This design was run with modified .lib files in place of the original ASAP7 PDK's. Gate delays, capacitances and power were changed (see the excerpt below), so these are not the results of the original ASAP7. The PDK's .lef, .gds and wire RC files are unchanged.

[src/rtl/neural_fifo_pkg.sv]
// Shared types and defaults for the neural-data FIFO write scheduler.
package neural_fifo_pkg;

  typedef enum logic [1:0] {
    ST_IDLE = 2'd0,
    ST_PASS = 2'd1,
    ST_DROP = 2'd2
  } nfws_state_t;

  localparam int NFWS_FRAME_WORDS = 1400;
  localparam int NFWS_FIFO_DEPTH  = 4096;
  localparam int NFWS_MARGIN      = 16;
  localparam int NFWS_EVT_DEPTH   = 16;
  localparam int NFWS_DATA_W      = 16;
  localparam int NFWS_WRCNT_W     = 13;
  localparam int NFWS_DROP_W      = 16;

  // Word counter must hold the value FRAME_WORDS itself.
  function automatic int nfws_cnt_w(input int frame_words);
    return $clog2(frame_words + 1);
  endfunction

endpackage

[src/rtl/nfws_event_queue.sv]
// First-word-fall-through queue holding auxiliary event words until an inter-frame gap.
module nfws_event_queue #(
  parameter int DEPTH = 16,
  parameter int W     = 16
) (
  input  logic                   i_clk,
  input  logic                   i_rst,
  input  logic                   i_push,
  input  logic                   i_pop,
  input  logic [W-1:0]           i_data,
  output logic [W-1:0]           o_data,
  output logic                   o_empty,
  output logic [$clog2(DEPTH):0] o_count
);
  localparam int AW = $clog2(DEPTH);

  logic [W-1:0]  r_mem [DEPTH];
  logic [AW-1:0] r_wr_ptr;
  logic [AW-1:0] r_rd_ptr;
  logic [AW:0]   r_count;
  logic          w_full;
  logic          w_do_push;
  logic          w_do_pop;

  assign w_full    = (r_count == (AW+1)'(DEPTH));
  assign o_empty   = (r_count == '0);
  assign w_do_pop  = i_pop & ~o_empty;
  // A push into a full queue is taken when the head leaves in the same cycle.
  assign w_do_push = i_push & (~w_full | w_do_pop);
  assign o_data    = r_mem[r_rd_ptr];
  assign o_count   = r_count;

  always_ff @(posedge i_clk) begin
    if (w_do_push) r_mem[r_wr_ptr] <= i_data;
  end

  always_ff @(posedge i_clk or posedge i_rst) begin
    if (i_rst) begin
      r_wr_ptr <= '0;
      r_rd_ptr <= '0;
      r_count  <= '0;
    end else begin
      if (w_do_push) r_wr_ptr <= r_wr_ptr + AW'(1);
      if (w_do_pop)  r_rd_ptr <= r_rd_ptr + AW'(1);
      case ({w_do_push, w_do_pop})
        2'b10:   r_count <= r_count + (AW+1)'(1);
        2'b01:   r_count <= r_count - (AW+1)'(1);
        default: r_count <= r_count;
      endcase
    end
  end

endmodule

[src/rtl/neural_fifo_write_scheduler.sv]
// Sole writer of the neural-data FIFO: admits or drops whole SPI frames by free space,
// slots queued event words into inter-frame gaps, and keeps sticky host status.
module neural_fifo_write_scheduler
  import neural_fifo_pkg::*;
#(
  parameter int FRAME_WORDS = NFWS_FRAME_WORDS,
  parameter int FIFO_DEPTH  = NFWS_FIFO_DEPTH,
  parameter int MARGIN      = NFWS_MARGIN,
  parameter int EVT_DEPTH   = NFWS_EVT_DEPTH,
  parameter bit STOP_ON_OVF = 1'b1
) (
  input  logic                    dataclk,
  input  logic                    fifo_reset,
  input  logic [NFWS_DATA_W-1:0]  spi_word,
  input  logic                    spi_wen,
  input  logic                    spi_frame_start,
  input  logic                    evt_valid,
  input  logic [NFWS_DATA_W-1:0]  evt_data,
  output logic                    evt_ready,
  input  logic [NFWS_WRCNT_W-1:0] fifo_wr_count,
  input  logic                    fifo_full,
  output logic [NFWS_DATA_W-1:0]  fifo_din,
  output logic                    fifo_wen,
  output logic                    overflow,
  output logic                    frame_err,
  output logic [NFWS_DROP_W-1:0]  dropped_frames,
  output logic [1:0]              o_dbg_state
);
  localparam int          CNT_W      = nfws_cnt_w(FRAME_WORDS);
  localparam int          QCNT_W     = $clog2(EVT_DEPTH) + 1;
  localparam logic [31:0] ADMIT_NEED = 32'(FRAME_WORDS + MARGIN);
  localparam logic [31:0] FREE_MAX   = 32'(FIFO_DEPTH - 1);

  nfws_state_t             r_state;
  logic [CNT_W-1:0]        r_word_cnt;
  logic [NFWS_DATA_W-1:0]  r_fifo_din;
  logic                    r_fifo_wen;
  logic                    r_overflow;
  logic                    r_frame_err;
  logic [NFWS_DROP_W-1:0]  r_dropped;

  logic [31:0]             w_fill;
  logic                    w_fits;
  logic                    w_evt_fits;
  logic                    w_new_frame;
  logic                    w_stray;
  logic                    w_cont;
  logic [CNT_W-1:0]        w_next_cnt;
  logic                    w_last;
  logic                    w_spi_write;
  logic                    w_block;
  logic                    w_count_drop;
  logic                    w_evt_push;
  logic                    w_evt_pop;
  logic [NFWS_DATA_W-1:0]  w_q_data;
  logic                    w_q_empty;
  logic [QCNT_W-1:0]       w_q_count;

  // Event handshake: a word transfers on any dataclk edge where evt_valid and evt_ready
  // are both high; evt_ready depends only on queue occupancy, never on evt_valid.
  assign evt_ready  = (w_q_count != QCNT_W'(EVT_DEPTH));
  assign w_evt_push = evt_valid & evt_ready;

  // free >= need  <=>  wr_count + need <= FIFO_DEPTH-1, kept in 32 bits to avoid underflow.
  assign w_fill     = 32'(fifo_wr_count) + ADMIT_NEED;
  assign w_fits     = (w_fill <= FREE_MAX);
  assign w_evt_fits = (w_fill <  FREE_MAX);

  always_comb begin
    w_new_frame  = spi_wen & spi_frame_start;
    w_stray      = spi_wen & ~spi_frame_start & (r_state == ST_IDLE);
    w_cont       = spi_wen & ~spi_frame_start & (r_state != ST_IDLE);
    w_next_cnt   = w_new_frame ? CNT_W'(1) : (r_word_cnt + CNT_W'(1));
    w_last       = (w_next_cnt == CNT_W'(FRAME_WORDS));
    w_spi_write  = (w_new_frame & w_fits) | (w_cont & (r_state == ST_PASS));
    w_block      = STOP_ON_OVF & r_overflow;
    w_count_drop = w_new_frame & (~w_fits | w_block);
    w_evt_pop    = (r_state == ST_IDLE) & ~spi_wen & ~w_q_empty & w_evt_fits;
  end

  nfws_event_queue #(
    .DEPTH (EVT_DEPTH),
    .W     (NFWS_DATA_W)
  ) u_evq (
    .i_clk   (dataclk),
    .i_rst   (fifo_reset),
    .i_push  (w_evt_push),
    .i_pop   (w_evt_pop),
    .i_data  (evt_data),
    .o_data  (w_q_data),
    .o_empty (w_q_empty),
    .o_count (w_q_count)
  );

  always_ff @(posedge dataclk or posedge fifo_reset) begin
    if (fifo_reset) begin
      r_state     <= ST_IDLE;
      r_word_cnt  <= '0;
      r_fifo_din  <= '0;
      r_fifo_wen  <= 1'b0;
      r_overflow  <= 1'b0;
      r_frame_err <= 1'b0;
      r_dropped   <= '0;
    end else begin
      r_fifo_wen <= ~w_block & ((w_spi_write & ~fifo_full) | w_evt_pop);
      if (w_spi_write)    r_fifo_din <= spi_word;
      else if (w_evt_pop) r_fifo_din <= w_q_data;

      // A start word always opens a fresh frame, abandoning any partial one.
      if (w_new_frame | w_cont) begin
        r_word_cnt <= w_last ? '0 : w_next_cnt;
        if (w_last)           r_state <= ST_IDLE;
        else if (w_new_frame) r_state <= w_fits ? ST_PASS : ST_DROP;
      end

      if (w_stray | (w_new_frame & (r_state != ST_IDLE))) r_frame_err <= 1'b1;
      if ((w_new_frame & ~w_fits) | (w_spi_write & fifo_full)) r_overflow <= 1'b1;
      if (w_count_drop && (r_dropped != '1)) r_dropped <= r_dropped + NFWS_DROP_W'(1);
    end
  end

  assign fifo_din       = r_fifo_din;
  assign fifo_wen       = r_fifo_wen;
  assign overflow       = r_overflow;
  assign frame_err      = r_frame_err;
  assign dropped_frames = r_dropped;
  assign o_dbg_state    = r_state;

endmodule
[config.mk]
export PLATFORM = asap7
export DESIGN_NAME = neural_fifo_write_scheduler
export DESIGN_NICKNAME = d
export VERILOG_FILES = /design/src/rtl/neural_fifo_pkg.sv /design/src/rtl/nfws_event_queue.sv /design/src/rtl/neural_fifo_write_scheduler.sv
export SDC_FILE = /design/constraint.sdc
export NUM_CORES = 1
export LEC_CHECK = 0
export BUFFER_PORTS_ARGS = -buffer_cell BUFx4_ASAP7_75t_R
export CAP_MARGIN = 40
export CORE_MARGIN = 2
export CORE_UTILIZATION = 56
export CORNER = WC
export DETAILED_ROUTE_END_ITERATION = 10
export HOLD_SLACK_MARGIN = 15.0
export MAX_ROUTING_LAYER = M5
export PLACE_DENSITY = 0.76
export SLEW_MARGIN = 20
export SYNTH_ARGS = -nofsm -noshare
export SYNTH_HDL_FRONTEND = slang
export SYNTH_HIERARCHICAL = 1
export SYNTH_MINIMUM_KEEP_SIZE = 0
export SYNTH_SLANG_ARGS = --single-unit
export WC_NLDM_LIB_FILES = /design/modified/asap7sc7p5t_AO_RVT_SS_nldm_211120.lib /design/modified/asap7sc7p5t_INVBUF_RVT_SS_nldm_220122.lib /design/modified/asap7sc7p5t_OA_RVT_SS_nldm_211120.lib /design/modified/asap7sc7p5t_SIMPLE_RVT_SS_nldm_211120.lib /design/modified/asap7sc7p5t_SEQ_RVT_SS_nldm_220123.lib
[constraint.sdc]
# times in ps, capacitances in fF
create_clock -name dataclk -period 650 [get_ports dataclk]
set_input_delay 65 -clock dataclk [delete_from_list [all_inputs] [get_ports dataclk]]
set_output_delay 65 -clock dataclk [all_outputs]
set_load 5 [all_outputs]
[asap7_excerpts/config.mk]
# Some lines of asap7/config.mk
# A value set with ?= is a default, which the design's own settings replace.
export DONT_USE_CELLS          = *x1p*_ASAP7* *xp*_ASAP7*
export DONT_USE_CELLS          += SDF* ICG*
export MIN_ROUTING_LAYER       ?= M2
export MIN_CLK_ROUTING_LAYER   ?= M4
export MAX_ROUTING_LAYER       ?= M7
[asap7_excerpts/tech.lef]
# Some lines of asap7/lef/asap7_tech_1x_201209.lef
LAYER M2
  TYPE ROUTING ;
  DIRECTION HORIZONTAL ;
  WIDTH 0.018 ;
  PITCH 0.045 0.036 ;
END M2
LAYER M3
  TYPE ROUTING ;
  DIRECTION VERTICAL ;
  PITCH 0.036 ;
  WIDTH 0.018 ;
END M3
LAYER M4
  TYPE ROUTING ;
  DIRECTION HORIZONTAL ;
  PITCH 0.048 ;
  WIDTH 0.024 ;
END M4
LAYER M5
  TYPE ROUTING ;
  DIRECTION VERTICAL ;
  PITCH 0.048 ;
  WIDTH 0.024 ;
END M5
LAYER M6
  TYPE ROUTING ;
  DIRECTION HORIZONTAL ;
  PITCH 0.064 ;
  WIDTH 0.032 ;
END M6
LAYER M7
  TYPE ROUTING ;
  DIRECTION VERTICAL ;
  PITCH 0.064 ;
  WIDTH 0.032 ;
  TYPE ROUTING ;
  DIRECTION VERTICAL ;
END M7
# Some lines of asap7/lef/asap7sc7p5t_28_R_1x_220121a.lef
SITE asap7sc7p5t
  CLASS CORE ;
  SIZE 0.054 BY 0.270 ;
END asap7sc7p5t
[asap7_excerpts/setRC.tcl]
# Some lines of asap7/setRC.tcl
# Resistance in kohm and capacitance in fF, per um of wire. Final timing uses extracted values instead.
set_layer_rc -layer M2 -resistance 4.62311E-02 -capacitance 1.84542E-01
set_layer_rc -layer M3 -resistance 3.63251E-02 -capacitance 1.53955E-01
set_layer_rc -layer M4 -resistance 2.03083E-02 -capacitance 1.89434E-01
set_layer_rc -layer M5 -resistance 1.93005E-02 -capacitance 1.71593E-01
set_layer_rc -layer M6 -resistance 1.18619E-02 -capacitance 1.76146E-01
set_layer_rc -layer M7 -resistance 1.25311E-02 -capacitance 1.47030E-01
set_wire_rc -signal -resistance 3.23151E-02 -capacitance 1.73323E-01
set_wire_rc -clock -resistance 5.13971E-02 -capacitance 1.44549E-01
[asap7_excerpts/modified/cells.lib]
/* Modified .lib (not the original ASAP7 values) */
/* An excerpt, not the whole library; the values are the modified ones that the flow read. It holds,
   for a selection of cell families, the type with the most instances after synthesis of run 1. It
   also covers part of the worst setup path after synthesis of run 1. Delay tables are given for
   some arcs of that path, cut to the rows and columns near its slews and loads. Of an arc's
   conditions, only those that set its delay on the path are kept. Further tables are examples, with
   their first few index points only. Units and nominal conditions, the same in each file, are given
   once. Other cells, attributes and tables are omitted. */
/* /design/modified/asap7sc7p5t_AO_RVT_SS_nldm_211120.lib (modified) */
library (asap7sc7p5t_AO_RVT_SS_nldm_211120) {
  delay_model : table_lookup;
  capacitive_load_unit (1,ff);
  leakage_power_unit : "1pW";
  time_unit : "1ps";
  voltage_unit : "1V";
  nom_voltage : 0.63;
  lu_table_template (delay_template_7x7_x1) {
    variable_1 : input_net_transition;
    variable_2 : total_output_net_capacitance;
  }
  cell (AO21x1_ASAP7_75t_R) {
    area : 0.08748;
    leakage_power () {
      value : 797.785;
    }
    pin (Y) {
      direction : output;
      function : "(A1 * A2) + (B)";
      max_capacitance : 46.08;
      timing () {
        related_pin : "A1";
        timing_sense : positive_unate;
        timing_type : combinational;
        cell_rise (delay_template_7x7_x1) {
          index_1 ("5, 10, 20");
          index_2 ("0.72, 1.44");
          values ( \
            "15.4542, 18.7427", \
            "16.245, 19.5355", \
            "17.7746, 21.0436" \
          );
        }
      }
    }
    pin (A1) {
      direction : input;
      capacitance : 0.529941;
    }
    pin (A2) {
      direction : input;
      capacitance : 0.5441;
    }
    pin (B) {
      direction : input;
      capacitance : 0.545015;
    }
  }
}
/* /design/modified/asap7sc7p5t_INVBUF_RVT_SS_nldm_220122.lib (modified) */
library (asap7sc7p5t_INVBUF_RVT_SS_nldm_211120) {
  lu_table_template (delay_template_7x7_x1) {
    variable_1 : input_net_transition;
    variable_2 : total_output_net_capacitance;
  }
  cell (BUFx2_ASAP7_75t_R) {
    area : 0.0729;
    leakage_power () {
      value : 678.924;
    }
    pin (Y) {
      direction : output;
      function : "A";
      max_capacitance : 92.16;
      timing () {
        related_pin : "A";
        timing_sense : positive_unate;
        timing_type : combinational;
        cell_fall (delay_template_7x7_x1) {
          index_1 ("10, 20");
          index_2 ("5.76, 11.52");
          values ( \
            "32.2516, 43.3984", \
            "35.0405, 46.2071" \
          );
        }
      }
    }
    pin (A) {
      direction : input;
      capacitance : 0.531825;
    }
  }
  cell (INVx1_ASAP7_75t_R) {
    area : 0.04374;
    leakage_power () {
      value : 381.865;
    }
    pin (Y) {
      direction : output;
      function : "!A";
      max_capacitance : 46.08;
      timing () {
        related_pin : "A";
        timing_sense : negative_unate;
        timing_type : combinational;
        cell_fall (delay_template_7x7_x1) {
          index_1 ("40, 80");
          index_2 ("2.88, 5.76, 11.52, 23.04");
          values ( \
            "24.9009, 35.7806, 57.4301, 100.622", \
            "34.3417, 47.8483, 69.6998, 112.519" \
          );
        }
      }
    }
    pin (A) {
      direction : input;
      capacitance : 0.706095;
    }
  }
}
/* /design/modified/asap7sc7p5t_OA_RVT_SS_nldm_211120.lib (modified) */
library (asap7sc7p5t_OA_RVT_SS_nldm_211120) {
  lu_table_template (delay_template_7x7_x1) {
    variable_1 : input_net_transition;
    variable_2 : total_output_net_capacitance;
  }
  power_lut_template (power_template_7x7_x1) {
    variable_1 : input_transition_time;
    variable_2 : total_output_net_capacitance;
  }
  cell (OA211x2_ASAP7_75t_R) {
    area : 0.11664;
    leakage_power () {
      value : 763.205;
    }
    pin (Y) {
      direction : output;
      function : "(A1 * B * C) + (A2 * B * C)";
      max_capacitance : 92.16;
      internal_power () {
        related_pin : "C";
        when : "(!A1 * A2 * B)";
        rise_power (power_template_7x7_x1) {
          index_1 ("5, 10, 20");
          index_2 ("1.44, 2.88");
          values ( \
            "0.136994, 0.140584", \
            "0.13635, 0.13995", \
            "0.135215, 0.139102" \
          );
        }
      }
    }
    pin (A1) {
      direction : input;
      capacitance : 0.665201;
    }
    pin (A2) {
      direction : input;
      capacitance : 0.707662;
    }
    pin (B) {
      direction : input;
      capacitance : 0.536465;
    }
    pin (C) {
      direction : input;
      capacitance : 0.551479;
    }
  }
  cell (OAI21x1_ASAP7_75t_R) {
    area : 0.11664;
    pin (Y) {
      direction : output;
      function : "(!A1 * !A2) + (!B)";
      max_capacitance : 46.08;
      timing () {
        related_pin : "B";
        timing_sense : negative_unate;
        timing_type : combinational;
        when : "(!A1 * A2)";
        cell_fall (delay_template_7x7_x1) {
          index_1 ("20, 40");
          index_2 ("1.44, 2.88");
          values ( \
            "15.5011, 20.5414", \
            "20.2215, 26.0052" \
          );
        }
      }
    }
    pin (A1) {
      direction : input;
      capacitance : 1.51151;
    }
    pin (A2) {
      direction : input;
      capacitance : 1.28532;
    }
    pin (B) {
      direction : input;
      capacitance : 1.71631;
    }
  }
}
/* /design/modified/asap7sc7p5t_SIMPLE_RVT_SS_nldm_211120.lib (modified) */
library (asap7sc7p5t_SIMPLE_RVT_SS_nldm_211120) {
  lu_table_template (delay_template_7x7_x1) {
    variable_1 : input_net_transition;
    variable_2 : total_output_net_capacitance;
  }
  power_lut_template (power_template_7x7_x1) {
    variable_1 : input_transition_time;
    variable_2 : total_output_net_capacitance;
  }
  cell (AND3x1_ASAP7_75t_R) {
    area : 0.08748;
    leakage_power () {
      value : 738.822;
    }
    pin (Y) {
      direction : output;
      function : "(A * B * C)";
      max_capacitance : 46.08;
      timing () {
        related_pin : "A";
        timing_sense : positive_unate;
        timing_type : combinational;
        cell_rise (delay_template_7x7_x1) {
          index_1 ("5, 10, 20");
          index_2 ("0.72, 1.44, 2.88");
          values ( \
            "23.625, 27.9227, 35.3786", \
            "24.5168, 28.7892, 36.2664", \
            "26.5609, 30.8459, 38.3178" \
          );
        }
      }
      internal_power () {
        related_pin : "C";
        rise_power (power_template_7x7_x1) {
          index_1 ("5, 10");
          index_2 ("0.72, 1.44");
          values ( \
            "0.086425, 0.0896366", \
            "0.0843624, 0.0875027" \
          );
        }
      }
    }
    pin (A) {
      direction : input;
      capacitance : 0.674862;
    }
    pin (B) {
      direction : input;
      capacitance : 0.628694;
    }
    pin (C) {
      direction : input;
      capacitance : 0.627722;
    }
  }
  cell (FAx1_ASAP7_75t_R) {
    area : 0.20412;
    leakage_power () {
      value : 1379.55;
    }
    pin (CON) {
      direction : output;
      function : "(!A * !B) + (!A * !CI) + (!B * !CI)";
      max_capacitance : 46.08;
      timing () {
        related_pin : "CI";
        timing_sense : negative_unate;
        timing_type : combinational;
        when : "(A * !B)";
        cell_fall (delay_template_7x7_x1) {
          index_1 ("20, 40, 80, 160");
          index_2 ("1.44, 2.88");
          values ( \
            "29.7984, 42.0553", \
            "36.3456, 48.3175", \
            "47.9375, 61.8164", \
            "64.1076, 82.5866" \
          );
        }
      }
    }
    pin (SN) {
      direction : output;
      function : "(A * B * !CI) + (A * !B * CI) + (!A * B * CI) + (!A * !B * !CI)";
      max_capacitance : 46.08;
    }
    pin (A) {
      direction : input;
      capacitance : 2.21947;
    }
    pin (B) {
      direction : input;
      capacitance : 2.4285;
    }
    pin (CI) {
      direction : input;
      capacitance : 1.84285;
    }
  }
  cell (NAND2x1_ASAP7_75t_R) {
    area : 0.08748;
    leakage_power () {
      value : 652.736;
    }
    pin (Y) {
      direction : output;
      function : "(!A) + (!B)";
      max_capacitance : 46.08;
      timing () {
        related_pin : "A";
        timing_sense : negative_unate;
        timing_type : combinational;
        cell_rise (delay_template_7x7_x1) {
          index_1 ("5, 10");
          index_2 ("0.72, 1.44, 2.88");
          values ( \
            "15.3981, 20.2807, 29.84", \
            "17.0895, 22.0139, 31.613" \
          );
        }
      }
    }
    pin (A) {
      direction : input;
      capacitance : 1.12838;
    }
    pin (B) {
      direction : input;
      capacitance : 1.12782;
    }
  }
  cell (NOR2x1_ASAP7_75t_R) {
    area : 0.08748;
    leakage_power () {
      value : 865.619;
    }
    pin (Y) {
      direction : output;
      function : "(!A * !B)";
      max_capacitance : 46.08;
    }
    pin (A) {
      direction : input;
      capacitance : 1.3821;
    }
    pin (B) {
      direction : input;
      capacitance : 1.40481;
    }
  }
  cell (NOR2x2_ASAP7_75t_R) {
    area : 0.1458;
    pin (Y) {
      direction : output;
      function : "(!A * !B)";
      max_capacitance : 92.16;
      timing () {
        related_pin : "B";
        timing_sense : negative_unate;
        timing_type : combinational;
        cell_rise (delay_template_7x7_x1) {
          index_1 ("20, 40");
          index_2 ("2.88, 5.76, 11.52");
          values ( \
            "20.4063, 29.2776, 46.809", \
            "25.723, 35.2877, 52.8874" \
          );
        }
      }
    }
    pin (A) {
      direction : input;
      capacitance : 2.66089;
    }
    pin (B) {
      direction : input;
      capacitance : 2.83301;
    }
  }
  cell (OR3x1_ASAP7_75t_R) {
    area : 0.08748;
    leakage_power () {
      value : 684.992;
    }
    pin (Y) {
      direction : output;
      function : "(A) + (B) + (C)";
      max_capacitance : 46.08;
    }
    pin (A) {
      direction : input;
      capacitance : 0.549179;
    }
    pin (B) {
      direction : input;
      capacitance : 0.510903;
    }
    pin (C) {
      direction : input;
      capacitance : 0.511424;
    }
  }
  cell (OR4x1_ASAP7_75t_R) {
    area : 0.10206;
    pin (Y) {
      direction : output;
      function : "(A) + (B) + (C) + (D)";
      max_capacitance : 46.08;
      timing () {
        related_pin : "D";
        timing_sense : positive_unate;
        timing_type : combinational;
        cell_fall (delay_template_7x7_x1) {
          index_1 ("5, 10, 20, 40");
          index_2 ("0.72, 1.44, 2.88");
          values ( \
            "44.368, 49.2791, 57.1831", \
            "45.1699, 50.0914, 57.968", \
            "46.5699, 51.4979, 59.372", \
            "49.0556, 53.9893, 61.8574" \
          );
        }
      }
    }
    pin (A) {
      direction : input;
      capacitance : 0.553988;
    }
    pin (B) {
      direction : input;
      capacitance : 0.50988;
    }
    pin (C) {
      direction : input;
      capacitance : 0.505853;
    }
    pin (D) {
      direction : input;
      capacitance : 0.524946;
    }
  }
  cell (TIEHIx1_ASAP7_75t_R) {
    area : 0.04374;
    leakage_power () {
      value : 0.801249;
    }
    pin (H) {
      direction : output;
      function : "1";
    }
  }
  cell (XNOR2x2_ASAP7_75t_R) {
    area : 0.16038;
    leakage_power () {
      value : 1115.19;
    }
    pin (Y) {
      direction : output;
      function : "(A * B) + (!A * !B)";
      max_capacitance : 92.16;
      timing () {
        related_pin : "A";
        timing_sense : positive_unate;
        timing_type : combinational;
        when : "B";
        cell_rise (delay_template_7x7_x1) {
          index_1 ("5, 10");
          index_2 ("1.44, 2.88, 5.76");
          values ( \
            "32.2259, 38.1732, 48.4491", \
            "33.5633, 39.5127, 49.7896" \
          );
        }
      }
    }
    pin (A) {
      direction : input;
      capacitance : 1.18187;
    }
    pin (B) {
      direction : input;
      capacitance : 1.12502;
    }
  }
}
/* /design/modified/asap7sc7p5t_SEQ_RVT_SS_nldm_220123.lib (modified) */
library (asap7sc7p5t_SEQ_RVT_SS_nldm_220123) {
  lu_table_template (delay_template_7x7) {
    variable_1 : input_net_transition;
    variable_2 : total_output_net_capacitance;
  }
  power_lut_template (passive_power_template_7x1) {
    variable_1 : input_transition_time;
  }
  cell (DFFHQNx1_ASAP7_75t_R) {
    area : 0.2916;
    leakage_power () {
      value : 2298.22;
    }
    pin (QN) {
      direction : output;
      function : "IQN";
      max_capacitance : 46.08;
      timing () {
        related_pin : "CLK";
        timing_sense : non_unate;
        timing_type : rising_edge;
        cell_rise (delay_template_7x7) {
          index_1 ("5, 10, 20");
          index_2 ("0.72, 1.44");
          values ( \
            "39.9582, 44.3901", \
            "41.0063, 45.4352", \
            "43.1408, 47.5668" \
          );
        }
      }
    }
    pin (CLK) {
      direction : input;
      capacitance : 0.638692;
      internal_power () {
        when : "(!D * !QN)";
        fall_power (passive_power_template_7x1) {
          index_1 ("5, 10");
          values ( \
            "0.379094, 0.377327" \
          );
        }
      }
    }
    pin (D) {
      direction : input;
      capacitance : 0.750358;
    }
    ff (IQN,IQNN) {
      clocked_on : "CLK";
      next_state : "!D";
    }
  }
}
# results with the modified .lib
Yosys cells after proc, flatten, opt, wreduce, memory -nomap -nowiden:

Memories as Yosys holds them, arrays and structs flattened.
Index checks and enable logic that the tools add are counted.

* logic and storage cells: 77
* input bits: 51
* register bits: 61
* memories kept: 1
* output and inout bits: 38
* bits in writable memories: 256

Memories
* u_evq.r_mem: depth 16, bits a word 16, rd ports 1, clocked after Yosys merged registers in 0, write ports 1, RTL line nfws_event_queue.sv:17 `logic [W-1:0] r_mem [DEPTH];`

* add/subtract/negate cells: 7
* reductions and logical operators: 8
* muxes and demuxes: 10
* bitwise gates (word level): 32
* eq/ne operators: 7
* magnitude comparators: 2

Operators by type and width (number)
* 2-to-1 mux 16 bit: 2
* 2-to-1 mux 11 bit: 2
* AND 1 bit: 18
* adder 16 x 1 -> 16 bit, second input constant: 1
* != test 16 bit, second input constant: 1
* adder 13 x 11 -> 14 bit, second input constant: 1
* less-or-equal comparator 14 x 12 -> 1 bit, second input constant: 1
* < comparator 14 x 12 -> 1 bit, second input constant: 1
* adder 11 x 1 -> 11 bit, second input constant: 1
* equality test 11 bit, second input constant: 1
* case mux 5 bit (2 select lines): 1
* adder 4 x 1 -> 4 bit, second input constant: 2
* nonzero test 2 bit: 4
* inverter 1 bit: 7
* OR 1 bit: 7
* 2-to-1 mux 2 bit: 3
* adder 5 x 1 -> 5 bit, second input constant: 1
* equality test 5 bit, second input constant: 1
* logical NOT 5 bit: 1
* != test 5 bit, second input constant: 1
* subtractor 5 x 1 -> 5 bit, second input constant: 1
* equality test 2 x 1 -> 1 bit, second input constant: 2
* equality test 2 bit, second input constant: 1
* logical NOT 2 bit: 1
* other kinds (3): 4

Logic depth before layout (Yosys ltp):

Gate-level depths: netlist of run 1.

* word-level depth: 9
* mapped depth: 15
* mapped depth without buffers: 13

Cells and area by module:

Netlist of run 1, hierarchy kept.

By module, submodules not included
* nfws_event_queue: area each 190.356 µm², seq. area each 79.578 µm², cells an instance 1563, times used 1
* neural_fifo_write_scheduler: area each 41.830 µm², seq. area each 18.196 µm², cells an instance 305, times used 1

Worst setup path before layout of run 1:

No wires, ideal clock.

* kind: input to register
* start: input port fifo_wr_count[9]
* end: register u_evq.r_count[3], in the netlist u_evq/o_count[3]
* library setup time: 21.8 ps
* arrival: 620.8 ps
* path slack: 7.4 ps
* data required time: 628.2 ps
* stages on the path: 15
* cells stage by stage: OA211x2 > OR2x2 > OR4x1 > BUFx2 > NOR2x2 > BUFx3 > INVx1 > NOR3x1 > FAx1 > INVx1 > FAx1 > INVx1 > OR5x1 > OAI21x1 > NOR3x1

* cells in the longest elaborated chain, start to end: 8
* elaborated cells between the ends (all ways): 10

RTL lines
* start: declaration: RTL line neural_fifo_write_scheduler.sv:20 `input logic [NFWS_WRCNT_W-1:0] fifo_wr_count,`
* adder 13 x 11 -> 14 bit (*): RTL line neural_fifo_write_scheduler.sv:65 `assign w_fill = 32'(fifo_wr_count) + ADMIT_NEED;`
* < comparator 14 x 12 -> 1 bit (*): RTL line neural_fifo_write_scheduler.sv:67 `assign w_evt_fits = (w_fill < FREE_MAX);`
* AND 1 bit (*): RTL line neural_fifo_write_scheduler.sv:78 `w_evt_pop = (r_state == ST_IDLE) & ~spi_wen & ~w_q_empty & w_evt_fits;`
* net w_evt_pop: RTL line neural_fifo_write_scheduler.sv:54 `logic w_evt_pop;`
* AND 1 bit (*): RTL line nfws_event_queue.sv:27 `assign w_do_pop = i_pop & ~o_empty;`
* OR 1 bit: RTL line nfws_event_queue.sv:29 `assign w_do_push = i_push & (~w_full | w_do_pop);`
* AND 1 bit: RTL line nfws_event_queue.sv:29
* equality test 2 x 1 -> 1 bit or equality test 2 bit (tied branches): RTL line nfws_event_queue.sv:45 `case ({w_do_push, w_do_pop})`
* case mux 5 bit (2 select lines) or nonzero test 2 bit (tied branches)
* end signal: assignment: RTL line nfws_event_queue.sv:46 `2'b10: r_count <= r_count + (AW+1)'(1);`
* end signal: assignment: RTL line nfws_event_queue.sv:47 `2'b01: r_count <= r_count - (AW+1)'(1);`
* end signal: assignment: RTL line nfws_event_queue.sv:48 `default: r_count <= r_count;`
* end: declaration: RTL line nfws_event_queue.sv:20 `logic [AW:0] r_count;`

Mark *: on every way through the listed nets, which the timed path passes. The rest lies on a longest branch.
A chain may end at the register's enable or synchronous reset.

Final worst setup path of run 1:

* start: register u_evq.r_count[3], in the netlist u_evq/o_count[3]
* end: register u_evq.r_count[3], in the netlist u_evq/o_count[3]

* cells in the longest elaborated chain, start to end: 9
* elaborated cells between the ends (all ways): 17

RTL lines
* logical NOT 5 bit (*): RTL line nfws_event_queue.sv:26 `assign o_empty = (r_count == '0);`
* net w_q_empty: RTL line neural_fifo_write_scheduler.sv:56 `logic w_q_empty;`
* inverter 1 bit (*): RTL line nfws_event_queue.sv:27, neural_fifo_write_scheduler.sv:78
* AND 1 bit (2 in a row): RTL line neural_fifo_write_scheduler.sv:78
* AND 1 bit (*): RTL line nfws_event_queue.sv:27
* OR 1 bit: RTL line nfws_event_queue.sv:29
* AND 1 bit: RTL line nfws_event_queue.sv:29
* equality test 2 x 1 -> 1 bit or equality test 2 bit (tied branches): RTL line nfws_event_queue.sv:45
* case mux 5 bit (2 select lines) or nonzero test 2 bit (tied branches)

Marked as above.

Use of the excerpt's cells after synthesis of run 1:

Cells by type
* INVx1: number 291, area of all instances 12.728 µm²
* DFFHQNx1: number 256, area of all instances 74.650 µm²
* AND3x1: number 230, area of all instances 20.120 µm²
* AO21x1: number 194, area of all instances 16.971 µm²
* NAND2x1: number 179, area of all instances 15.659 µm²
* OA211x2: number 147, area of all instances 17.146 µm²
* BUFx2: number 135, area of all instances 9.842 µm²
* OR3x1: number 49, area of all instances 4.287 µm²
* XNOR2x2: number 22, area of all instances 3.528 µm²
* OR4x1: number 19, area of all instances 1.939 µm²
* NOR2x1: number 7, area of all instances 0.612 µm²
* OAI21x1: number 5, area of all instances 0.583 µm²
* NOR2x2: number 3, area of all instances 0.437 µm²
* FAx1: number 2, area of all instances 0.408 µm²
* TIEHIx1: number 2, area of all instances 0.087 µm²
* other types (27): number 327, area of all instances 53.188 µm²
* all cells: number 1868, area of all instances 232.186 µm²

Worst setup path after synthesis of run 1, arc by arc:

No wires, ideal clock.

* kind: input to register
* input arrival: 65.0 ps

Arcs
* OA211x2: timing arc C -> Y, edge in and out fall -> fall, input transition 0.0 ps, load capacitance 1.86 fF, cell delay 43.9 ps, output arrival 108.9 ps
* OR2x2: timing arc A -> Y, edge in and out fall -> fall, input transition 21.1 ps, load capacitance 2.79 fF, cell delay 34.8 ps, output arrival 143.7 ps
* OR4x1: timing arc D -> Y, edge in and out fall -> fall, input transition 19.0 ps, load capacitance 0.53 fF, cell delay 45.1 ps, output arrival 188.8 ps
* BUFx2: timing arc A -> Y, edge in and out fall -> fall, input transition 16.0 ps, load capacitance 6.43 fF, cell delay 35.2 ps, output arrival 224.0 ps
* NOR2x2: timing arc B -> Y, edge in and out fall -> rise, input transition 29.8 ps, load capacitance 5.91 fF, cell delay 32.7 ps, output arrival 256.7 ps
* BUFx3: timing arc A -> Y, edge in and out rise -> rise, input transition 48.4 ps, load capacitance 11.64 fF, cell delay 45.7 ps, output arrival 302.4 ps
* INVx1: timing arc A -> Y, edge in and out rise -> fall, input transition 47.1 ps, load capacitance 6.32 fF, cell delay 40.0 ps, output arrival 342.4 ps
* NOR3x1: timing arc A -> Y, edge in and out fall -> rise, input transition 53.6 ps, load capacitance 5.78 fF, cell delay 57.1 ps, output arrival 399.5 ps
* FAx1: timing arc CI -> CON, edge in and out rise -> fall, input transition 91.7 ps, load capacitance 1.86 fF, cell delay 54.6 ps, output arrival 454.0 ps
* INVx1: timing arc A -> Y, edge in and out fall -> rise, input transition 64.4 ps, load capacitance 1.84 fF, cell delay 28.0 ps, output arrival 482.0 ps
* FAx1: timing arc CI -> CON, edge in and out rise -> fall, input transition 33.8 ps, load capacitance 2.76 fF, cell delay 45.4 ps, output arrival 527.4 ps
* INVx1: timing arc A -> Y, edge in and out fall -> rise, input transition 77.8 ps, load capacitance 1.05 fF, cell delay 23.9 ps, output arrival 551.3 ps
* OR5x1: timing arc D -> Y, edge in and out rise -> rise, input transition 28.8 ps, load capacitance 1.71 fF, cell delay 33.2 ps, output arrival 584.4 ps
* OAI21x1: timing arc B -> Y, edge in and out rise -> fall, input transition 24.7 ps, load capacitance 1.81 fF, cell delay 18.0 ps, output arrival 602.4 ps
* NOR3x1: timing arc A -> Y, edge in and out fall -> rise, input transition 28.3 ps, load capacitance 0.75 fF, cell delay 18.4 ps, output arrival 620.8 ps

* arrival: 620.8 ps
* data required time: 628.2 ps
* path slack: 7.4 ps

# results with the modified .lib
==> run_results.csv, run 1 <==
group,metric,value,unit
floorplan,num_io_pins,89,
global_route,grt_use_m2,25.1,%
timing,finalSetupTns,0,ps
worst_setup_path,start_kind,"flop",
timing,max_freq,1.61,GHz
final_layout,final_cells,2143,
routing,viasPerCell,7.78,
floorplan,die_y,24.4,um
floorplan,start_util,57.2,%
routing,drt_first_pass_iters,4,
worst_setup_path,rr_worst_depth,12,
synthesis,ys_ff_latch,317,
final_layout,nets,2014,
routing,drt-m2-wl,1980,um
global_route,grt_max_degree,81,
power,power.share.clock,18.2,%
global_route,grt_pass1_wl,7940,um
clock_network,cts.path.max_buffers,3,
routing,dr_total_vias,16700,
timing,setup_violations,0,
status,status,"finished clean",
power,power.net_switching,0.000971,W
global_route,grt_pass1_vias,14800,
global_route,grt_util_m3,20.5,%
synthesis,ys_warn_count,33,
final_layout,syn_to_final_growth,8.45,%
final_layout,drive_gt1_share,29.9,%
synthesis,async_flop_share,19.2,%
power,p_sw_share,39.8,%
power,p_int,0.00147,W
floorplan,row_count,74,
floorplan,core_area,406,um2
hold_path,worstHoldPathCells,4,
routing,drt-initial-drc-count,475,
routing,route.m4.wl,646,um
power,ir_drop,0.00493,V
worst_setup_path,critPathArrivalTime,726,ps
run,maxCapViolCount,0,
floorplan,dieArea,594,um2
routing,avgRoutedWirePerCell,2.42,um
clock_network,cts_max_level,2,
timing,fin_crit_sh,95.3,%
placed_design,io_buffers,88,
synthesis,syn_area,232,um2
power,comb_power_share,48.3,%
global_route,grtUsageTotal,13.3,%
routing,drc_errors,0,
timing,rsz0062_at_grt,"no",
clock_network,root_buffer,"BUFx4",
synthesis,syn_inst,1868,
global_route,m4_usage,2.58,%
power,p_seq_share,33.4,%
placed_design,placed_cells,2024,
clock_network,clkTransAtPathRegs,19,ps
power,cellPowerDensity,9690,nW/um2
timing,max_slew_margin,28.7,%
synthesis,yosys_most_used_dff,"DFFHQNx1",
timing,skew,10.6,ps
clock_network,cts.sinks,317,
clock_network,clock_latency,115,ps
clock_network,cts_buffers,45,
routing,dr_wl_m3,2490,um
floorplan,fp.dieW,24.4,um
worst_setup_path,critPathMaxFanout,9,
routing,routed_wl,5200,um
placed_design,pre_cts_ws,15.8,ps
synthesis,synth.distinct_cells,42,
global_route,overflow,0,
clock_network,cts_setup_buffers,0,
final_layout,fillers,2030,
power,p_leak,1510,nW
routing,drtAntennaViolNets,0,
hold_path,hp-class,"primary input to flop",
global_route,top_usage_layer,"M2",
placed_design,hpwl,3330,um
timing,finalHoldViolCount,0,
timing,fin_crit,620,ps
worst_setup_path,required,757,ps
placed_design,gp_congestion,0.636,
clock_network,tritoncts,"built",
timing,fin_ws,30.4,ps
timing,drv_slew,0,
worst_setup_path,crit_path_end_kind,"flop",
synthesis,synth_seq_area_share,42.1,%
worst_setup_path,crit_type,"flop to flop",
timing,worstMarginPinSlew,228,ps
final_layout,antenna_cells,0,
power,finalPower,0.00244,W
synthesis,postSynthAreaPerCell,0.124,um2
[state kept, by name (all words and copies together), names as in the netlist, 2 cells and up]
| register | flops |
|---|---|
| u_evq/r_wr_ptr | 4 |
| fifo_din | 16 |
| dropped_frames | 16 |
| r_word_cnt | 11 |
| u_evq/r_mem | 256 |
| u_evq/o_count | 5 |
| o_dbg_state | 2 |
| u_evq/r_rd_ptr | 4 |
[layout make-up]
class | count | area [um2] | share of cell area, %
well taps | 148 | 4.32 | 1.71
tie cells | 61 | 2.67 | 1.06
flip-flops and latches | 317 | 97.8 | 38.8
multi-input cells | 1086 | 108 | 43.0
clock inverters | 14 | 0.787 | 0.313
clock buffers | 67 | 9.68 | 3.84
inverters | 291 | 12.8 | 5.07
repair buffers | 159 | 15.6 | 6.20
[critical path, cell delays in order (launching register included)]
cell and delay (ps):
DFFASRHQNx1 80, AND5x2 59, OR4x1 37, NOR2x2 29, INVx1 49, NOR3x1 66
FAx1 64, INVx1 30, FAx1 65, INVx1 28, OR5x1 66, OAI21x1 17
NOR3x1 24
[kinds of logic (layout without fill, tap and decap cells)]
logic type	Yosys count	after routing	share of synthesized area [%]
AO/OA/AOI/OAI	479	479	21.9
flip-flops	317	317	42.1
other	2	61	0.0377
XOR/XNOR	27	27	1.88
buffers and inverters	463	531	11.2
AND/OR/NAND/NOR	578	578	22.7
adder cells (fa/ha/maj)	2	2	0.176
[path summary, 6_finish.rpt]
check,start,endpoint,slack [ps]
min in group asynchronous,fifo_reset,r_word_cnt[1]$_DFFE_PP0P_,34
setup / recovery,u_evq/o_count[3]$_DFFE_PP0P_,u_evq/o_count[3]$_DFFE_PP0P_,30
max in group asynchronous,fifo_reset,dropped_frames[14]$_DFFE_PP0P_,475
hold reg to reg,dropped_frames[15]$_DFFE_PP0P_,dropped_frames[15]$_DFFE_PP0P_,58
setup reg to reg,u_evq/o_count[3]$_DFFE_PP0P_,u_evq/o_count[3]$_DFFE_PP0P_,30
hold / removal,fifo_full,fifo_wen$_DFF_PP0_,24
[routing by layer]
metal  vias to the layer above  share of wire, %
M4                          85                12
M1                        6401                 -
M3                        1146                48
M2                        9032                38
M7                           -                 0
M5                           0               1.6
M6                           0                 0
[Yosys cell counts (6+ instances only)]
cell type	instances	area [um2]
INVx1	291	12.7
DFFHQNx1	256	74.6
AND3x1	230	20.1
AO21x1	194	17.0
NAND2x1	179	15.7
OA211x2	147	17.1
BUFx2	135	9.84
DFFASRHQNx1	61	23.1
OR3x1	49	4.29
AO21x2	40	4.08
OA21x2	39	3.98
AND2x2	34	2.97
OA33x2	32	4.67
BUFx3	31	2.71
OR2x2	24	2.10
XNOR2x2	22	3.53
OR4x1	19	1.94
NAND2x2	9	1.31
OR5x1	9	1.05
AOI21x1	7	0.816
NOR2x1	7	0.612
AOI211x1	6	1.05
[timing repair]
action / 4_1_cts / 5_1_grt
hold buffers: 22 / 14
endpoints found under the hold margin: 136 / 14
gates resized for setup: 0 / 0
[layout by cell type, fill, tap and decap left out, drive strengths merged, types with 9 or more instances in the layout]
master,Yosys,layout
DFFASRHQN,61,61
OR4,19,19
NOR2,10,10
OR3,49,49
XNOR2,24,24
BUF,172,226
AND3,230,230
OA33,32,32
NAND2,188,188
OA21,39,39
DFFHQN,256,256
AND2,34,34
OA211,147,147
OR5,9,9
OR2,24,24
TIEHI,2,61
INV,291,305
AO21,234,234
[stage by stage]
step,cell area [um2],hold slack (ps),utilization [%]
floorplan,235,54.7,-
global placement,238,57.1,58.6
detailed placement,238,57.8,58.8
CTS,251,16.3,61.8
global route,252,15.0,62.1
finish,252,23.6,62.1
[power groups by stage]
| stage | sequential, W | clock (W) | combinational [W] |
|---|---|---|---|
| 2_1_floorplan | 0.000800 | 0 | 0.00104 |
| 3_3_place_gp | 0.000824 | 0 | 0.00115 |
| 3_5_place_dp | 0.000826 | 0 | 0.00116 |
| 4_1_cts | 0.000816 | 0.000447 | 0.00117 |
| 5_1_grt | 0.000827 | 0.000464 | 0.00122 |
| 6_report | 0.000816 | 0.000445 | 0.00118 |
No activity file was read; power rests on OpenSTA's default activity.
==> run 2, diff against run 1 <==
--- a/config.mk
+++ b/config.mk
@@ -5,15 +5,15 @@
 export SDC_FILE = /design/constraint.sdc
 export NUM_CORES = 1
 export LEC_CHECK = 0
-export BUFFER_PORTS_ARGS = -buffer_cell BUFx4_ASAP7_75t_R
 export CAP_MARGIN = 40
 export CORE_MARGIN = 2
-export CORE_UTILIZATION = 56
+export CORE_UTILIZATION = 60
 export CORNER = WC
 export DETAILED_ROUTE_END_ITERATION = 10
+export DONT_BUFFER_PORTS = 1
 export HOLD_SLACK_MARGIN = 15.0
 export MAX_ROUTING_LAYER = M5
-export PLACE_DENSITY = 0.76
+export PLACE_DENSITY = 0.78
 export SLEW_MARGIN = 20
 export SYNTH_ARGS = -nofsm -noshare
 export SYNTH_HDL_FRONTEND = slang
==> constraint.sdc (replaced) <==
# times in ps, capacitances in fF
create_clock -name dataclk -period 730 [get_ports dataclk]
set_input_delay 73 -clock dataclk [delete_from_list [all_inputs] [get_ports dataclk]]
set_output_delay 73 -clock dataclk [all_outputs]
set_load 5 [all_outputs]
# results with the modified .lib
==> run 2 against run 1 <==
  * Sequential cell count stayed put
  * Combinational power is 15% lower
  * Via count is 1.6% lower
  * Die area is 5.6% lower
  * Count of clock-buffer cells in the layout is 1 lower
  * Core utilization is 1.6 points higher
  * Highest routed layer unchanged
==> run_results.csv, run 2 (synthesized netlist as in run 1, its figures left out) <==
group,metric,value,unit
status,status,"finished clean",
global_route,overflow,0,
worst_setup_path,worstPathCellList,"AND5x2 > OR4x1 > NOR2x2 > INVx1 > NOR3x1 > FAx1 > INVx1 > FAx1 > INVx1 > OR5x1 > OAI21x1 > NOR3x1",
placed_design,io_buffers,0,
worst_setup_path,start_kind,"flop",
clock_network,cts_setup_buffers,0,
clock_network,cts_max_level,2,
worst_setup_path,slowest_stage,"DFFASRHQNx1",
timing,finalSetupTns,0,ps
worst_setup_path,crit_type,"flop to flop",
final_layout,top_register,"u_evq/r_mem",
floorplan,die_y,23.7,um
power,p_leak,1440,nW
floorplan,row_count,72,
power,cellPowerDensity,8720,nW/um2
global_route,grt_pass1_wl,7670,um
timing,finalHoldViolCount,0,
routing,drc_errors,0,
hold_path,hp-class,"primary input to flop",
final_layout,syn_to_final_growth,4.45,%
final_layout,mostFrequentLayoutCell,"INVx1",
clock_network,tritoncts,"built",
clock_network,clock_latency,114,ps
final_layout,fillers,1921,
placed_design,placed_cells,1928,
timing,worstMarginPinSlew,239,ps
routing,dr_wl_m3,2420,um
timing,max_slew_margin,25.4,%
routing,drt_first_pass_iters,4,
final_layout,regArea,97.8,um2
timing,skew,10.4,ps
timing,fin_crit_sh,83.8,%
worst_setup_path,required,836,ps
timing,setup_violations,0,
routing,routed_wl,5060,um
clock_network,cts.sinks,317,
global_route,grt_max_degree,68,
routing,highest_layer,"M5",
floorplan,fp.dieW,23.7,um
timing,rsz0062_at_grt,"no",
placed_design,gp_congestion,0.616,
clock_network,cts-hold-fix-buffers,44,
worst_setup_path,crit_path_end_kind,"flop",
run,maxCapViolCount,0,
floorplan,dieArea,560,um2
final_layout,drive_gt1_share,27.2,%
final_layout,largest_reg_flops,256,
clock_network,cts_resized,0,
final_layout,multi_input_area,108,um2
timing,drv_slew,0,
floorplan,core_area,381,um2
routing,drt-m2-wl,1850,um
worst_setup_path,cpPeakStageDelay,87,ps
worst_setup_path,critPathMaxFanout,7,
worst_setup_path,critPathArrivalTime,718,ps
clock_network,clkTransAtPathRegs,19,ps
placed_design,hpwl,3310,um
clock_network,cts_buffers,44,
final_layout,nets,1939,
floorplan,start_util,60.9,%
routing,viasPerCell,7.96,
final_layout,final_cells,2061,
timing,fin_crit,612,ps
routing,drtAntennaViolNets,0,
routing,dr_total_vias,16400,
timing,max_freq,1.63,GHz
global_route,grt_pass1_vias,14200,
clock_network,root_buffer,"BUFx4",
routing,route.m4.wl,696,um
clock_network,cts.path.max_buffers,3,
floorplan,num_io_pins,89,
routing,drt-initial-drc-count,546,
final_layout,antenna_cells,0,
worst_setup_path,cp_common_cell,"INVx1",
final_layout,mostFrequentLayoutCells,"INVx1 (291), DFFHQNx1 (256), AND3x1 (230)",
global_route,grtUsageTotal,13.6,%
power,ir_drop,0.00371,V
routing,avgRoutedWirePerCell,2.46,um
-- run 2: changes by cell type in the layout (fill, tap and decap cells not counted), sizes merged --
cell	change
INV	-3
BUF	-75
-- run 2: cell type report --
class,instances,area share (%)
clock buffer,66,3.87
clock inverter,11,0.265
inverter,291,5.26
multi-input combinational,1086,44.6
sequential,317,40.3
tap,144,1.73
tie,61,1.10
timing repair buffer,85,2.83
-- run 2: worst max-delay path, delay by kind of cell (launching register included) --
family,cells,cell delay [ps]
AND/OR/NAND/NOR,6,267
adder cells (fa/ha/maj),2,128
buffers and inverters,3,105
flip-flops,1,87
AO/OA/AOI/OAI,1,16
-- run 2: metal layers --
metal,up-vias,global-route usage (%)
M6,0,-
M2,8879,24.7
M5,0,1.66
M4,109,3.39
M3,1164,21.1
M7,-,-
M1,6248,-
-- run 2: path summary, 6_finish.rpt --
kind / startpoint / end / slack [ps] / depth (start not counted)
setup / recovery: u_evq/o_count[4]$_DFFE_PP0P_ / u_evq/o_count[3]$_DFFE_PP0P_ / 118 / 12
hold / removal: spi_wen / r_word_cnt[9]$_DFFE_PP0P_ / 24 / 2
setup reg to reg: u_evq/o_count[4]$_DFFE_PP0P_ / u_evq/o_count[3]$_DFFE_PP0P_ / 118 / 12
hold reg to reg: dropped_frames[15]$_DFFE_PP0P_ / dropped_frames[15]$_DFFE_PP0P_ / 58 / 1
max in group asynchronous: fifo_reset / dropped_frames[11]$_DFFE_PP0P_ / 545 / 3
min in group asynchronous: fifo_reset / u_evq/o_count[2]$_DFFE_PP0P_ / 32 / 2
-- run 2: report_power, final --
group / leakage, nW / internal (W) / total [W] / switching, W
clock network: 65.4 / 0.000203 / 0.000384 / 0.000180
registers: 665 / 0.000610 / 0.000731 / 0.000121
logic: 709 / 0.000446 / 0.000999 / 0.000552
total: 1440 / 0.00126 / 0.00211 / 0.000853
-- run 2: stage by stage --
stage	setup WS, ps	util, %	hold slack, ps	total power [W]	instance area (um2)
3_5_place_dp	100	59.9	57.4	0.00172	228
2_1_floorplan	79.4	-	54.7	0.00164	235
4_1_cts	123	63.4	15.6	0.00211	242
6_report	118	63.6	23.8	0.00211	243
5_1_grt	98.5	63.6	15.1	0.00218	243
3_3_place_gp	111	59.8	56.8	0.00170	228
==> run 3, diff against run 2 <==
--- a/config.mk
+++ b/config.mk
@@ -5,6 +5,7 @@
 export SDC_FILE = /design/constraint.sdc
 export NUM_CORES = 1
 export LEC_CHECK = 0
+export ABC_AREA = 1
 export CAP_MARGIN = 40
 export CORE_MARGIN = 2
 export CORE_UTILIZATION = 60
==> constraint.sdc (replaced) <==
# times in ps, capacitances in fF
create_clock -name dataclk -period 620 [get_ports dataclk]
set_input_delay 62 -clock dataclk [delete_from_list [all_inputs] [get_ports dataclk]]
set_output_delay 62 -clock dataclk [all_outputs]
set_load 5 [all_outputs]
# results with the modified .lib
==> run 3 against run 2 <==
  * Wire length rose by 6.7%
  * Non-clock buffer count grew 64
  * Sequential share of layout area fell by 4.1 points
  * Design area rose by 11%
  * Cell count increased by 9.4%
==> run_results.csv, run 3 <==
group,metric,value,unit
status,status,"finished clean",
routing,drt-initial-drc-count,310,
final_layout,postLayoutCoreUtil,64.9,%
power,p_sw_share,43.9,%
final_layout,mostFrequentLayoutCells,"AOI21x1 (504), INVx1 (313), DFFHQNx1 (256)",
timing,worstMarginPinSlew,318,ps
worst_setup_path,crit_path_end_kind,"flop",
routing,drc_errors,0,
synthesis,ys_ff_latch,317,
routing,viasPerCell,7.59,
synthesis,postSynthAreaPerCell,0.129,um2
final_layout,regArea,97.8,um2
placed_design,placed_area,251,um2
final_layout,fillers,2026,
timing,setup_violations,0,
floorplan,start_util,61.2,%
floorplan,die_y,24.6,um
power,power.share.clock,16.1,%
power,p_int,0.00165,W
hold_path,hp-class,"primary input to async pin",
final_layout,final_cells,2254,
clock_network,root_buffer,"BUFx4",
floorplan,core_area,416,um2
final_layout,syn_to_final_growth,6.13,%
timing,finalSetupTns,0,ps
final_layout,largest_reg_flops,256,
global_route,grt_pass1_wl,8350,um
clock_network,cts.path.max_buffers,3,
global_route,grt_pass1_vias,15200,
floorplan,dieArea,604,um2
floorplan,fp.dieW,24.6,um
timing,skew,10.4,ps
global_route,grt_max_degree,116,
routing,drtAntennaViolNets,0,
final_layout,antenna_cells,0,
timing,max_slew_margin,0.550,%
final_layout,design_area,270,um2
synthesis,syn_inst,1970,
power,p_seq_share,30.4,%
synthesis,ys_warn_count,33,
power,ir_drop,0.00591,V
power,power.net_switching,0.00129,W
final_layout,nets,2124,
floorplan,row_count,75,
clock_network,cts_buffers,45,
placed_design,gp_congestion,0.624,
timing,fin_ws,85.2,ps
synthesis,synth_comb_area_leader,"compound AO/OA/AOI/OAI gates",
worst_setup_path,crit_type,"flop to flop",
power,cellPowerDensity,10900,nW/um2
global_route,overflow,0,
placed_design,io_buffers,0,
worst_setup_path,critPathMaxFanout,5,
routing,routed_wl,5400,um
routing,dr_total_vias,17100,
worst_setup_path,required,711,ps
placed_design,placed_cells,2074,
placed_design,hpwl,3490,um
final_layout,drive_gt1_share,18.5,%
power,p_leak,1560,nW
clock_network,cts_max_level,2,
power,comb_power_share,53.6,%
timing,drv_slew,0,
synthesis,yosys_most_used_dff,"DFFHQNx1",
synthesis,async_flop_share,19.2,%
final_layout,top_register,"u_evq/r_mem",
synthesis,yosys.area.top_type,"DFFHQNx1",
worst_setup_path,critPathArrivalTime,626,ps
synthesis,synth-compound-area-share,35.6,%
worst_setup_path,start_kind,"flop",
clock_network,clock_latency,114,ps
timing,fin_crit_sh,86.3,%
timing,finalHoldViolCount,0,
clock_network,cts_resized,0,
global_route,grtUsageTotal,13.8,%
synthesis,yosys-top-cells-area,"DFFHQNx1 (29%), AOI21x1 (23%), DFFASRHQNx1 (9.1%)",
floorplan,num_io_pins,89,
run,maxCapViolCount,0,
timing,fin_crit,535,ps
synthesis,synth_xor_area_share,0.694,%
clock_network,clkTransAtPathRegs,20,ps
clock_network,tritoncts,"built",
timing,max_freq,1.87,GHz
placed_design,pre_cts_ws,74.8,ps
synthesis,yosys.area_share.simple,13.3,%
clock_network,cts.sinks,317,
final_layout,multi_input_area,126,um2
timing,rsz0062_at_grt,"no",
final_layout,mostFrequentLayoutCell,"AOI21x1",
synthesis,synth_fa_ha_area_share,0.161,%
synthesis,synth_top_area_share,29.4,%
synthesis,syn_area,254,um2
synthesis,synth.distinct_cells,40,
synthesis,synth_seq_area_share,38.5,%
routing,drt_first_pass_iters,6,
synthesis,ys_top_cells_by_count,"AOI21x1 (504), INVx1 (312), DFFHQNx1 (256), AO21x1 (168), NOR2x1 (127)",
routing,avgRoutedWirePerCell,2.40,um
synthesis,yosysMostFrequentCell,"AOI21x1",
## run 3: changes by cell type after synthesis, moves of 37 or more
cell	previous run	this run
AND3x1	230	89
AOI22x1	1	39
NOR2x1	7	127
OA211x2	147	2
AO21x2	40	0
BUFx2	135	98
OR3x1	49	5
AOI21x1	7	504
NAND2x1	179	50
## run 3: repair_timing
item,CTS,global route
hold endpoints to repair,117,51
setup buffers,0,0
hold buffers,66,21
## run 3: cell families after synthesis
| group | after synthesis |
|---|---|
| AOI/OAI and AO/OA | 805 |
| buffers and inverters | 473 |
| and+or+nand+nor | 360 |
| DFF | 317 |
| xor gates and xnor gates | 11 |
| adders and majority gates | 2 |
| other | 2 |
## run 3: metal layers
metal  GRT usage [%]  vias to the layer above  routed length (um)  share of wire, %
M4              2.42                      112                 633                12
M5              2.21                        0                 133               2.5
M6                 -                        0                   0                 0
M7                 -                        -                   0                 0
M1                 -                     6590                   -                 -
M3              21.2                     1066                2660                49
M2              25.6                     9334                1980                37
## run 3: path summary, 6_finish.rpt
path	start	endpoint	slack, ps	cells past startpoint
max	u_evq/o_count[3]$_DFFE_PP0P_	u_evq/o_count[2]$_DFFE_PP0P_	85	14
min	fifo_reset	u_evq/r_wr_ptr[0]$_DFFE_PP0P_	22	2
max reg2reg	u_evq/o_count[3]$_DFFE_PP0P_	u_evq/o_count[2]$_DFFE_PP0P_	85	14
min reg2reg	u_evq/r_mem[12][14]$_DFFE_PP_	u_evq/r_mem[12][14]$_DFFE_PP_	44	1
max in group asynchronous	fifo_reset	fifo_wen$_DFF_PP0_	547	3
min in group dataclk	fifo_full	overflow$_DFFE_PP0P_	25	4
## run 3: final cells by class
class / count / area share [%]
Inverter: 319 / 5.25
Tap cell: 150 / 1.62
Timing Repair Buffer: 149 / 5.11
Tie cell: 61 / 0.989
Clock inverter: 13 / 0.276
Clock buffer: 67 / 3.63
Multi-Input combinational cell: 1178 / 46.9
Sequential cell: 317 / 36.3
## run 3: metrics by stage
stage / hold slack, ps / total power (W)
after floorplan: 42.4 / 0.00233
after global placement: 43.4 / 0.00242
after detailed placement: 44.0 / 0.00245
after CTS: 16.2 / 0.00292
after global routing: 16.8 / 0.00304
final: 22.1 / 0.00294
## run 3: worst max-delay path, stage by stage, from the launching register on
cell and delay (ps):
DFFASRHQNx1 67, AND2x4 30, AND3x1 25, OR3x1 21, AOI21x1 13, NAND2x2 18, INVx1 19, INVx1 20
AOI21x1 19, AND2x2 41, FAx1 51, INVx1 28, FAx1 115, OA21x2 30, AOI21x1 13
## run 3: power groups by stage
stage / Sequential [W] / Combinational, W / Clock, W
after floorplan: 0.000879 / 0.00145 / 0
after global placement: 0.000900 / 0.00152 / 0
after detailed placement: 0.000902 / 0.00155 / 0
after CTS: 0.000891 / 0.00156 / 0.000474
after global routing: 0.000905 / 0.00164 / 0.000492
final: 0.000892 / 0.00157 / 0.000472
